### src/rtl/mux_pkg.sv
// Shared types for the two-input round-robin stream mux: source select
// encoding and the grant-history FSM states.
package mux_pkg;

  typedef enum logic {
    SEL_A = 1'b0,
    SEL_B = 1'b1
  } sel_e;

  typedef enum logic [1:0] {
    IDLE    = 2'd0,
    GRANT_A = 2'd1,
    GRANT_B = 2'd2
  } state_e;

endpackage

### src/rtl/rr_mux2x1_stream_if.sv
// Stream bundle for the 2:1 mux: two valid/ready sources, the lock request,
// and the registered output stream with its source tag.
interface rr_mux2x1_stream_if #(
  parameter int WIDTH = 8
);
  logic [WIDTH-1:0] A;
  logic             A_valid;
  logic             A_ready;
  logic [WIDTH-1:0] B;
  logic             B_valid;
  logic             B_ready;
  logic             Lock;
  logic [WIDTH-1:0] Y;
  logic             Y_valid;
  logic             Y_ready;
  logic             Sel;

  // Environment side: drives sources, lock and downstream ready.
  modport master (
    output A, A_valid, B, B_valid, Lock, Y_ready,
    input  A_ready, B_ready, Y, Y_valid, Sel
  );

  // Mux side: consumes sources, produces the output stream.
  modport slave (
    input  A, A_valid, B, B_valid, Lock, Y_ready,
    output A_ready, B_ready, Y, Y_valid, Sel
  );
endinterface

### src/rtl/rr_grant2.sv
// Combinational two-way grant: a lone requester always wins; on a tie the
// previous winner is rotated out unless Lock asks to keep it. From IDLE a
// tie goes to A regardless of Lock.
module rr_grant2
  import mux_pkg::*;
(
  input  state_e state,
  input  logic   Lock,
  input  logic   A_valid,
  input  logic   B_valid,
  output logic   gnt_a,
  output logic   gnt_b
);

  // Pick at most one source from the request pair and the grant history.
  always_comb begin
    gnt_a = 1'b0;
    gnt_b = 1'b0;
    if (A_valid && B_valid) begin
      case (state)
        GRANT_A: begin
          gnt_a = Lock;
          gnt_b = !Lock;
        end
        GRANT_B: begin
          gnt_a = !Lock;
          gnt_b = Lock;
        end
        default: gnt_a = 1'b1;
      endcase
    end else begin
      gnt_a = A_valid;
      gnt_b = B_valid;
    end
  end

endmodule

### src/rtl/rr_mux2x1_stream.sv
// Two-source round-robin stream multiplexer with a single registered output
// stage. One beat is taken per cycle whenever the output stage is empty or
// being drained, so full throughput is kept under continuous Y_ready.
module rr_mux2x1_stream
  import mux_pkg::*;
#(
  parameter int WIDTH = 8
) (
  input  logic                 clk,
  input  logic                 rst_n,
  rr_mux2x1_stream_if.slave    bus
);

  state_e           state_reg, state_next;
  logic [WIDTH-1:0] y_reg;
  logic             y_valid_reg;
  sel_e             sel_reg;

  logic stage_free;
  logic gnt_a, gnt_b;
  logic accept_a, accept_b;

  assign stage_free = !y_valid_reg || bus.Y_ready;

  rr_grant2 u_grant (
    .state   (state_reg),
    .Lock    (bus.Lock),
    .A_valid (bus.A_valid),
    .B_valid (bus.B_valid),
    .gnt_a   (gnt_a),
    .gnt_b   (gnt_b)
  );

  // Ready is withheld during reset so no beat can be handshaken then.
  assign bus.A_ready = stage_free && rst_n && gnt_a;
  assign bus.B_ready = stage_free && rst_n && gnt_b;

  assign accept_a = bus.A_valid && bus.A_ready;
  assign accept_b = bus.B_valid && bus.B_ready;

  assign bus.Y       = y_reg;
  assign bus.Y_valid = y_valid_reg;
  assign bus.Sel     = sel_reg;

  // Grant history: remember the last winner, fall back to IDLE when the
  // stage could take a beat but nobody is asking.
  always_comb begin
    state_next = state_reg;
    if (accept_a) begin
      state_next = GRANT_A;
    end else if (accept_b) begin
      state_next = GRANT_B;
    end else if (stage_free && !bus.A_valid && !bus.B_valid) begin
      state_next = IDLE;
    end
  end

  // FSM register.
  always_ff @(posedge clk or negedge rst_n) begin
    if (!rst_n) begin
      state_reg <= IDLE;
    end else begin
      state_reg <= state_next;
    end
  end

  // Output stage: load on accept, empty on drain, hold under backpressure.
  // Data and Sel keep their last values when the stage empties.
  always_ff @(posedge clk or negedge rst_n) begin
    if (!rst_n) begin
      y_reg       <= '0;
      y_valid_reg <= 1'b0;
      sel_reg     <= SEL_A;
    end else if (stage_free) begin
      if (accept_a) begin
        y_reg       <= bus.A;
        y_valid_reg <= 1'b1;
        sel_reg     <= SEL_A;
      end else if (accept_b) begin
        y_reg       <= bus.B;
        y_valid_reg <= 1'b1;
        sel_reg     <= SEL_B;
      end else begin
        y_valid_reg <= 1'b0;
      end
    end
  end

endmodule

### src/flat_wrapper.sv
// flat-port wrapper written by rule: the top's interface ports become plain ports
module rr_mux2x1_stream_flat import mux_pkg::*;
#(
  parameter int WIDTH = 8
)
  (clk, rst_n, bus_A, bus_A_valid, bus_B, bus_B_valid, bus_Lock, bus_Y_ready, bus_A_ready, bus_B_ready, bus_Y, bus_Y_valid, bus_Sel);
  rr_mux2x1_stream_if #(.WIDTH(WIDTH)) bus_i ();
  input  logic clk;
  input  logic rst_n;
  input wire logic [$bits(bus_i.A)-1:0] bus_A;
  input wire logic [$bits(bus_i.A_valid)-1:0] bus_A_valid;
  input wire logic [$bits(bus_i.B)-1:0] bus_B;
  input wire logic [$bits(bus_i.B_valid)-1:0] bus_B_valid;
  input wire logic [$bits(bus_i.Lock)-1:0] bus_Lock;
  input wire logic [$bits(bus_i.Y_ready)-1:0] bus_Y_ready;
  output wire logic [$bits(bus_i.A_ready)-1:0] bus_A_ready;
  output wire logic [$bits(bus_i.B_ready)-1:0] bus_B_ready;
  output wire logic [$bits(bus_i.Y)-1:0] bus_Y;
  output wire logic [$bits(bus_i.Y_valid)-1:0] bus_Y_valid;
  output wire logic [$bits(bus_i.Sel)-1:0] bus_Sel;
  assign bus_i.A = bus_A;
  assign bus_i.A_valid = bus_A_valid;
  assign bus_i.B = bus_B;
  assign bus_i.B_valid = bus_B_valid;
  assign bus_i.Lock = bus_Lock;
  assign bus_i.Y_ready = bus_Y_ready;
  assign bus_A_ready = bus_i.A_ready;
  assign bus_B_ready = bus_i.B_ready;
  assign bus_Y = bus_i.Y;
  assign bus_Y_valid = bus_i.Y_valid;
  assign bus_Sel = bus_i.Sel;
  rr_mux2x1_stream #(.WIDTH(WIDTH)) u_core (.clk(clk), .rst_n(rst_n), .bus(bus_i));
endmodule
### config.mk
export PLATFORM = ihp-sg13g2
export DESIGN_NAME = rr_mux2x1_stream_flat
export DESIGN_NICKNAME = d
export VERILOG_FILES = /design/src/rtl/mux_pkg.sv /design/src/rtl/rr_mux2x1_stream_if.sv /design/src/rtl/rr_grant2.sv /design/src/rtl/rr_mux2x1_stream.sv /design/src/flat_wrapper.sv
export SDC_FILE = /design/constraint.sdc
export NUM_CORES = 1
export LEC_CHECK = 0
export ABC_AREA = 0
export BUFFER_PORTS_ARGS = -buffer_cell sg13g2_buf_2
export CAP_MARGIN = 20
export CORE_AREA = 24 24 87 90
export DETAILED_ROUTE_END_ITERATION = 7
export DIE_AREA = 0 0 111 114
export GPL_ROUTABILITY_DRIVEN = 0
export PLACE_DENSITY = 0.53
export SETUP_SLACK_MARGIN = 0.1
export SYNTH_ARGS = -nofsm -noshare
export SYNTH_HDL_FRONTEND = slang
export SYNTH_HIERARCHICAL = 1
export SYNTH_SLANG_ARGS = --single-unit
### constraint.sdc
create_clock -name clk -period 1.2 [get_ports clk]
set_input_delay 0.06 -clock clk [delete_from_list [all_inputs] [get_ports clk]]
set_output_delay 0.06 -clock clk [all_outputs]
set_load 0.01 [all_outputs]
==> results.json, run 1 <==
{
  "synth_comb_area_leader": "multiplexers",
  "postSynthNetCount": 79,
  "power_frac_seq_pct": 61.7,
  "worst-slew-pin-transition_ns": 0.185,
  "clock_buffers_created_by_tritoncts": 3,
  "power_frac_comb_pct": 25.8,
  "rsz0062_at_grt": "yes",
  "worst_setup_path_start_kind": "flip-flop",
  "p_int_mw": 0.920,
  "die-area_mm2": 0.0127,
  "io_pins": 34,
  "most_common_cell_after_layout_fill_and_taps_aside": "sg13g2_buf_2",
  "hold_ws_ns": 0.0697,
  "largest_net_degree_at_the_start_of_global_routing": 8,
  "route.detailed.vias_per_inst": 5.42,
  "arrival_ns": 1.20,
  "timing.critical_path.fanout_max": 5,
  "syn_avg_cell_area_um2": 20.1,
  "largest_reg_flops": 8,
  "slew-limit-headroom_pct": 92.6,
  "route.detailed.wl_per_inst_um": 28.0,
  "route.vias.total": 542,
  "clock_sinks": 12,
  "path_clk_slew_ns": 0.07,
  "synthXorXnorAreaFrac_pct": 0,
  "wire_length_of_the_first_global_routing_pass_mm": 4.15,
  "yosysSeqAreaShare_pct": 51.3,
  "period_needed_ns": 1.13,
  "dr_iter_0_viols": 32,
  "antenna_left": 0,
  "synthMuxAreaShare_pct": 25.3,
  "gr-usage-all-layers_pct": 3.18,
  "initial_antenna_violation_count": 0,
  "layout_common_cells": "sg13g2_buf_2, sg13g2_mux2_1, sg13g2_dfrbpq_1",
  "switching_share_pct": 20.6,
  "timing.critical_path.cells": "or2_1, a221oi_1, nand4_1, buf_2, mux2_1, mux2_1",
  "clock_latency_ns": 0.17,
  "ys_ff_latch": 12,
  "totalNegativeSetupSlack_ns": 0,
  "areaGrowthSynthToFinish_pct": 35.4,
  "initial_core_utilization_pct": 30.2,
  "chipHeight_um": 114,
  "share_clk_of_total_power_pct": 12.5,
  "power_density_mw_per_mm2": 747,
  "yosys.area_share.simple_pct": 15.5,
  "finish.utilization_pct": 40.8,
  "p_sw_mw": 0.240,
  "syn-cell-area_mm2": 0.00115,
  "worst_hold_path_type": "in -> reg",
  "chipWidth_um": 111,
  "cts_buffer_depth": 2,
  "worst_setup_path_end_kind": "flip-flop",
  "ys_types": 16,
  "synth-compound-area-share_pct": 4.11,
  "fanout_violations": 0,
  "detail_route.first_pass.iterations": 4,
  "port_buffers": 33,
  "library_cell_appearing_most_often_on_the_critical_path": "sg13g2_mux2_1",
  "timing.final.max_slew_violations": 0,
  "layout_worst_path_cycle_share_pct": 94.5,
  "timing_worst_setup_path_type": "reg -> reg",
  "outcome": "completed",
  "worst_ir_drop_vdd_mv": 3.17,
  "cts-root-buf": "sg13g2_buf_2",
  "antenna-diode-count": 0,
  "critical_path_required_ns": 1.26,
  "share_of_final_layout_standard_cells_stronger_than_drive_strength_1_pct": 45.0,
  "maxClockFrequency_ghz": 0.882,
  "cp_slowest_stage_delay_ns": 0.22,
  "synthCells": 57,
  "totalWireLength_mm": 2.80,
  "ys.warnings.count": 5,
  "place.detailed.hpwl_mm": 2.33,
  "h_tree_depth": 1,
  "number_of_nets_in_the_layout": 123,
  "finalHoldViolCount": 0,
  "crit_path_top_delay_cell": "sg13g2_dfrbpq_2",
  "std_cell_rows": 16,
  "cts_tree": "done",
  "power.leakage_nw": 148,
  "num_tap_cells": 0,
  "final_setup_violation_count": 0,
  "cap_viol_max_count": 0,
  "core_area_mm2": 0.00380,
  "drcViolationCount": 0,
  "vias_in_the_first_global_route": 620,
  "fin_skew_ns": 0.00276,
  "grt.overflow.total": 0
}
cell type report:
cell class,count,area (um2)
sequential,12,590
inverter,4,21.8
timing repair buffer,41,381
multi-input combinational,39,526
clock buffer,4,34.5
fill,252,2250
what timing repair did:
item	4_1_cts	5_1_grt
resized for setup	2	5
setup endpoints to repair	8	12
hold buffers	0	0
pin swaps	0	2
setup buffers	1	1
cell usage after synthesis:
master           number  area (um2)
sg13g2_and3_1         2        25.4
sg13g2_inv_1          4        21.8
sg13g2_dfrbpq_1      12         588
sg13g2_or2_1          1        9.07
sg13g2_buf_4          1        14.5
sg13g2_buf_1          1        7.26
sg13g2_a221oi_1       2        29.0
sg13g2_and2_1         3        27.2
sg13g2_mux2_1        16         290
sg13g2_a21oi_1        2        18.1
sg13g2_nand4_1        2        21.8
sg13g2_nor2_1         2        14.5
sg13g2_nor2b_1        2        18.1
sg13g2_nand2_1        4        29.0
sg13g2_nand2b_2       1        14.5
sg13g2_nand3_1        2        18.1
cells by family after synthesis:
group	after synthesis
AND/OR/NAND/NOR	19
multiplexers	16
flip-flops	12
buffers and inverters	6
AO/OA/AOI/OAI	4
power by group through the flow:
stage | sequential, mW | clock, mW | combinational (mW)
final | 0.716 | 0.144 | 0.299
after global routing | 0.727 | 0.169 | 0.332
after CTS | 0.717 | 0.152 | 0.297
after detailed placement | 0.727 | 0 | 0.293
after global placement | 0.728 | 0 | 0.293
after floorplan | 0.743 | 0 | 0.137
per-stage QoR:
step / power [mW] / setup WS, ns / cells / area, um2
6_report: 1.16 / 0.0666 / 100 / 1550
5_1_grt: 1.23 / -0.0256 / 100 / 1550
4_1_cts: 1.17 / 0.0650 / 99 / 1520
3_5_place_dp: 1.02 / 0.0573 / 94 / 1470
3_3_place_gp: 1.02 / 0.0688 / 94 / 1470
2_1_floorplan: 0.880 / 0.0745 / 57 / 1150
worst max-delay path, delay by kind of cell (launching register included):
kind | cells | cell delay [ns]
and+or+nand+nor | 2 | 0.25
buffers and inverters | 1 | 0.15
muxes | 2 | 0.26
AOI/OAI and AO/OA | 1 | 0.15
DFF | 1 | 0.22
worst paths after layout:
path	slack, ns	from	to	cells after the start
worst min-delay path	0.07	bus_A[2]	u_core/bus.Y[2]	2
worst max register to register	0.07	u_core/state_reg[1]	u_core/bus.Y[5]	6
worst min register to register	0.32	u_core/bus.Sel	u_core/bus.Sel	2
max in group asynchronous	0.86	rst_n	u_core/bus.Y[4]	2
worst max-delay path	0.07	u_core/state_reg[1]	u_core/bus.Y[5]	6
min in group asynchronous	0.10	rst_n	u_core/bus.Y[3]	1
routing by layer:
metal	track usage, %	routed length [um]
Metal2	8.60	1660
Metal3	4.66	1130
Metal4	0	15
Metal5	0	0
Note: power is estimated with default switching activity, not from simulation.
==> run 2, diff against run 1 <==
--- a/config.mk
+++ b/config.mk
@@ -5,14 +5,14 @@
 export SDC_FILE = /design/constraint.sdc
 export NUM_CORES = 1
 export LEC_CHECK = 0
-export ABC_AREA = 0
+export ABC_AREA = 1
 export BUFFER_PORTS_ARGS = -buffer_cell sg13g2_buf_2
 export CAP_MARGIN = 20
 export CORE_AREA = 24 24 87 90
 export DETAILED_ROUTE_END_ITERATION = 7
 export DIE_AREA = 0 0 111 114
 export GPL_ROUTABILITY_DRIVEN = 0
-export PLACE_DENSITY = 0.53
+export PLACE_DENSITY = 0.57
 export SETUP_SLACK_MARGIN = 0.1
 export SYNTH_ARGS = -nofsm -noshare
 export SYNTH_HDL_FRONTEND = slang
==> run 2 against run 1 <==
Net effect: non-clock buffer count rose by 8; final area rose by 18%; via count rose by 37%; clock-buffer cell count fell by 1; critical path type unchanged; critical endpoint is now u_core/bus.Y[3]; largest cell class is now multi-input gates.
==> results.json, run 2 <==
{
  "syn-cell-area_mm2": 0.00129,
  "clock_sinks": 12,
  "std_cell_rows": 16,
  "fin_skew_ns": 0.00115,
  "rsz0062_at_grt": "yes",
  "antenna_left": 0,
  "clock_latency_ns": 0.16,
  "worst_hold_path_type": "in -> reg",
  "initial_antenna_violation_count": 0,
  "final_setup_violation_count": 0,
  "worst_setup_path_end_kind": "flip-flop",
  "worst_setup_path_start_kind": "flip-flop",
  "timing_worst_setup_path_type": "reg -> reg",
  "period_needed_ns": 1.04,
  "totalWireLength_mm": 3.18,
  "postCtsHoldBufs": 0,
  "synthTopCellsByCount": "sg13g2_nand2_1, sg13g2_dfrbpq_1, sg13g2_inv_1, sg13g2_nand3_1, sg13g2_nand4_1",
  "route.vias.total": 743,
  "postSynthNetCount": 121,
  "path_clk_slew_ns": 0.06,
  "post-synth-top-area-fraction_pct": 45.6,
  "h_tree_depth": 1,
  "synthDominantAreaCellType": "sg13g2_dfrbpq_1",
  "largest_reg_flops": 8,
  "outcome": "completed",
  "detail_route.first_pass.iterations": 4,
  "ys_types": 17,
  "critical_path_required_ns": 1.26,
  "synthCells": 99,
  "grt.overflow.total": 0,
  "syn_avg_cell_area_um2": 13.0,
  "cts-root-buf": "sg13g2_buf_2",
  "layout_common_cells": "sg13g2_buf_2, sg13g2_nand2_1, sg13g2_nand2_2",
  "die-area_mm2": 0.0127,
  "timing.final.max_slew_violations": 0,
  "power_density_mw_per_mm2": 593,
  "power.leakage_nw": 130,
  "library_cell_appearing_most_often_on_the_critical_path": "sg13g2_nand2_2",
  "dr_iter_0_viols": 48,
  "port_buffers": 33,
  "synth_flop_cell": "sg13g2_dfrbpq_1",
  "worst_ir_drop_vdd_mv": 6.13,
  "timing.critical_path.fanout_max": 4,
  "areaGrowthSynthToFinish_pct": 42.8,
  "yosysSeqAreaShare_pct": 45.6,
  "timing.critical_path.cells": "inv_4, nor3_2, nor2_2, a21oi_2, nand4_1, nand2_2, buf_8, nand2_2, nand2_2",
  "cts_tree": "done",
  "clock_buffers_created_by_tritoncts": 3,
  "placement.cell_area_mm2": 0.00161,
  "hold_ws_ns": 0.0882,
  "most_common_cell_after_layout_fill_and_taps_aside": "sg13g2_buf_2",
  "wire_length_of_the_first_global_routing_pass_mm": 4.79,
  "vias_in_the_first_global_route": 789,
  "largest_net_degree_at_the_start_of_global_routing": 9,
  "synthTopCellsByArea": "sg13g2_dfrbpq_1, sg13g2_nand2_1, sg13g2_nand3_1",
  "share_of_final_layout_standard_cells_stronger_than_drive_strength_1_pct": 47.3,
  "cts_buffer_depth": 2,
  "chipWidth_um": 111,
  "io_pins": 34,
  "cap_viol_max_count": 0,
  "number_of_nets_in_the_layout": 172,
  "finalHoldViolCount": 0,
  "route.detailed.vias_per_inst": 5.02,
  "num_tap_cells": 0,
  "slew-limit-headroom_pct": 92.0,
  "antenna-diode-count": 0,
  "arrival_ns": 1.09,
  "worst-slew-pin-transition_ns": 0.202,
  "initial_core_utilization_pct": 33.9,
  "ys_ff_latch": 12,
  "maxClockFrequency_ghz": 0.963,
  "core_area_mm2": 0.00380,
  "layout.filler_cells": 254,
  "cp_slowest_stage_delay_ns": 0.21,
  "layout_worst_path_cycle_share_pct": 86.6,
  "synth_most_common_cell": "sg13g2_nand2_1",
  "chipHeight_um": 114,
  "stdcell_area_mm2": 0.00184,
  "ys.warnings.count": 5,
  "drcViolationCount": 0,
  "place.detailed.hpwl_mm": 2.60,
  "route.detailed.wl_per_inst_um": 21.5,
  "crit_path_top_delay_cell": "sg13g2_dfrbpq_2",
  "gr-usage-all-layers_pct": 3.47,
  "totalNegativeSetupSlack_ns": 0,
  "fanout_violations": 0
}
## run 2: cell count changes after synthesis, moves of 3 or more
cell and change:
sg13g2_inv_1 +6, sg13g2_nand2_1 +39, sg13g2_mux2_1 -16, sg13g2_and2_1 -3, sg13g2_nand3_1 +8
## run 2: cells by family (layout without fill, tap and decap cells)
kind of cell | after synthesis | after routing | synth area share, %
AOI/OAI and AO/OA | 5 | 5 | 3.94
buffers and inverters | 16 | 65 | 9.01
DFF | 12 | 12 | 45.6
and+or+nand+nor | 66 | 66 | 41.4
## run 2: per-layer routing
layer / routed length [um] / GRT usage [%]
Metal2: 1880 / 9.83
Metal5: 0 / 0
Metal4: 89 / 0
Metal3: 1210 / 4.75
## run 2: final timing paths
path | start | end | slack [ns] | cells past startpoint
setup / recovery | u_core/state_reg[0] | u_core/bus.Y[3] | 0.16 | 9
hold / removal | bus_B[1] | u_core/bus.Y[1] | 0.09 | 3
setup reg to reg | u_core/state_reg[0] | u_core/bus.Y[3] | 0.16 | 9
hold reg to reg | u_core/bus.Y[4] | u_core/bus.Y[4] | 0.30 | 2
max in group asynchronous | rst_n | u_core/bus.Y[1] | 0.83 | 2
min in group asynchronous | rst_n | u_core/bus.Y[0] | 0.10 | 1
## run 2: stage by stage
stage	setup WS (ns)	std cells	util (%)	total power, mW
floorplan	0.124	99	-	0.804
global route	0.0522	148	48.4	1.15
CTS	0.115	144	44.7	1.06
detailed placement	0.106	135	42.3	0.930
global placement	0.126	135	42.3	0.927
finish	0.161	148	48.4	1.09
## run 2: area by class of cell
cell class	count	area, um2	area share, %
multi-input cells	71	660	35.9
repair buffers	49	475	25.8
flip-flops and latches	12	591	32.1
inverters	13	85.3	4.64
clock buffers	3	27.2	1.48
## run 2: timing repair
item | 4_1_cts | 5_1_grt
gates resized for setup | 0 | 24
pin swaps | 3 | 7
endpoints found under the setup margin | 9 | 13
hold endpoints to repair | 0 | 0
setup buffers | 6 | 4
## run 2: worst max-delay path: cells and delay by family (launching register included)
| family | cells | cell delay (ns) |
|---|---|---|
| flip-flops | 1 | 0.21 |
| AND/OR/NAND/NOR | 6 | 0.50 |
| buffers and inverters | 2 | 0.15 |
| AO/OA/AOI/OAI | 1 | 0.08 |
## run 2: power by group
group | switching, mW | internal (mW) | total, mW
clock | 0.0782 | 0.0501 | 0.128
combinational | 0.136 | 0.137 | 0.273
sequential | 0.0320 | 0.657 | 0.689
==> run 3, diff against run 2 <==
--- a/config.mk
+++ b/config.mk
@@ -12,7 +12,6 @@
 export DETAILED_ROUTE_END_ITERATION = 7
 export DIE_AREA = 0 0 111 114
 export GPL_ROUTABILITY_DRIVEN = 0
-export PLACE_DENSITY = 0.57
 export SETUP_SLACK_MARGIN = 0.1
 export SYNTH_ARGS = -nofsm -noshare
 export SYNTH_HDL_FRONTEND = slang
==> run 3 against run 2 <==
Net effect: clock power is essentially flat; combinational power shrank 1%; final cell count shrank 1.4%; register-to-register slack worse by 0.07 ns; sequential cell count is the same; routed wire length up 5.0%; maximum frequency fell by 6.6%; worst hold slack improved by 0.0013 ns; critical path depth increased by 1.
==> results.json, run 3 (synthesis results as in run 2) <==
{
  "timing.final.max_slew_violations": 0,
  "largest_net_degree_at_the_start_of_global_routing": 9,
  "power.leakage_nw": 132,
  "io_pins": 34,
  "route.detailed.wl_per_inst_um": 22.9,
  "r2r_endpoint": "u_core/bus.Y[1]",
  "chipHeight_um": 114,
  "num_tap_cells": 0,
  "totalNegativeSetupSlack_ns": 0,
  "grt.overflow.total": 0,
  "placement.cell_area_mm2": 0.00160,
  "initial_core_utilization_pct": 33.9,
  "cap_viol_max_count": 0,
  "clock_latency_ns": 0.17,
  "worst_setup_path_end_kind": "flip-flop",
  "areaGrowthSynthToFinish_pct": 39.9,
  "route.vias.total": 764,
  "chipWidth_um": 111,
  "clock_sinks": 12,
  "ff2ff_setup_slack_ns": 0.09,
  "critPathLaunch": "u_core/state_reg[0]",
  "worst_hold_path_type": "in -> reg",
  "fanout_violations": 0,
  "dr_iter_0_viols": 22,
  "r2r-start": "u_core/state_reg[0]",
  "most_common_cell_after_layout_fill_and_taps_aside": "sg13g2_buf_2",
  "finalHoldViolCount": 0,
  "postCtsHoldBufs": 0,
  "placedCellCount": 135,
  "arrival_ns": 1.16,
  "worst-slew-pin-transition_ns": 0.208,
  "power_density_mw_per_mm2": 603,
  "place.detailed.hpwl_mm": 2.62,
  "die-area_mm2": 0.0127,
  "cts_buffer_depth": 2,
  "antenna-diode-count": 0,
  "fin_skew_ns": 0.00633,
  "final_critical_path_setup_slack_ns": 0.0880,
  "critical_path_required_ns": 1.25,
  "worst-r2r-cell-count": 10,
  "period_needed_ns": 1.11,
  "layoutNonFillerInstCount": 146,
  "timing_worst_setup_path_type": "reg -> reg",
  "cts-root-buf": "sg13g2_buf_2",
  "timing.critical_path.to": "u_core/bus.Y[1]",
  "h_tree_depth": 1,
  "maxClockFrequency_ghz": 0.899,
  "finish.utilization_pct": 47.4,
  "stdcell_area_mm2": 0.00180,
  "layout_worst_path_cycle_share_pct": 92.7,
  "core_area_mm2": 0.00380,
  "slew-limit-headroom_pct": 91.7,
  "path_clk_slew_ns": 0.06,
  "final_setup_violation_count": 0,
  "cts_tree": "done",
  "rsz0062_at_grt": "yes",
  "share_of_final_layout_standard_cells_stronger_than_drive_strength_1_pct": 44.5,
  "layout_common_cells": "sg13g2_buf_2, sg13g2_nand2_1, sg13g2_nand2_2",
  "drcViolationCount": 0,
  "number_of_nets_in_the_layout": 170,
  "layout.filler_cells": 250,
  "timing.critical_path.fanout_max": 5,
  "port_buffers": 33,
  "worst_setup_path_start_kind": "flip-flop",
  "std_cell_rows": 16,
  "worst_ir_drop_vdd_mv": 8.07,
  "vias_in_the_first_global_route": 778,
  "initial_antenna_violation_count": 0,
  "wire_length_of_the_first_global_routing_pass_mm": 5.03,
  "detail_route.first_pass.iterations": 4,
  "largest_reg_flops": 8,
  "gr-usage-all-layers_pct": 3.71,
  "antenna_left": 0,
  "totalWireLength_mm": 3.34,
  "preCtsSetupSlack_ns": 0.0733,
  "clock_buffers_created_by_tritoncts": 3,
  "outcome": "completed",
  "route.detailed.vias_per_inst": 5.23
}
-- run 3: where the power goes --
part           internal, mW  switching, mW
combinational         0.133          0.136
clock                0.0501         0.0794
sequential            0.657         0.0321
-- run 3: final cells by class --
class	instances	area [um2]	share of cell area, %
clock buffers	3	27.2	1.51
inverters	13	83.5	4.63
multi-input cells	71	646	35.9
flip-flops and latches	12	591	32.8
repair buffers	47	454	25.2
-- run 3: timing repair --
item | 4_1_cts | 5_1_grt
pin swaps | 3 | 7
resized for setup | 1 | 21
endpoints found under the setup margin | 9 | 13
setup buffers | 6 | 2
-- run 3: how the worst min path moves through the flow --
stage,from,end,slack (ns),depth (start not counted)
6_report,bus_B[1],u_core/bus.Y[1],0.09,3
5_1_grt,bus_B[1],u_core/bus.Y[1],0.08,3
4_1_cts,bus_B[1],u_core/bus.Y[1],0.09,3
3_5_place_dp,bus_A[1],u_core/bus.Y[1],0.27,3
3_3_place_gp,bus_A[1],u_core/bus.Y[1],0.26,3
2_1_floorplan,rst_n,u_core/bus.Sel,0.16,0
-- run 3: metal layers --
layer   wire length (um)  GRT usage (%)
Metal4                52              0
Metal2              1820           9.60
Metal5                 0              0
Metal3              1460           5.77
-- run 3: metrics by stage --
step,power [mW],hold slack [ns]
6_report,1.09,0.0896
5_1_grt,1.15,0.0776
4_1_cts,1.07,0.0882
3_5_place_dp,0.930,0.267
3_3_place_gp,0.924,0.264
2_1_floorplan,0.804,0.157
-- run 3: worst max-delay path: stages (launching register included) --
cell	delay [ns]
sg13g2_dfrbpq_2	0.21
sg13g2_inv_4	0.04
sg13g2_nand2_2	0.05
sg13g2_nor2b_1	0.09
sg13g2_nor2_2	0.05
sg13g2_a21oi_2	0.08
sg13g2_nand4_1	0.16
sg13g2_buf_1	0.15
sg13g2_inv_1	0.06
sg13g2_nand3_1	0.07
sg13g2_nand3_1	0.05
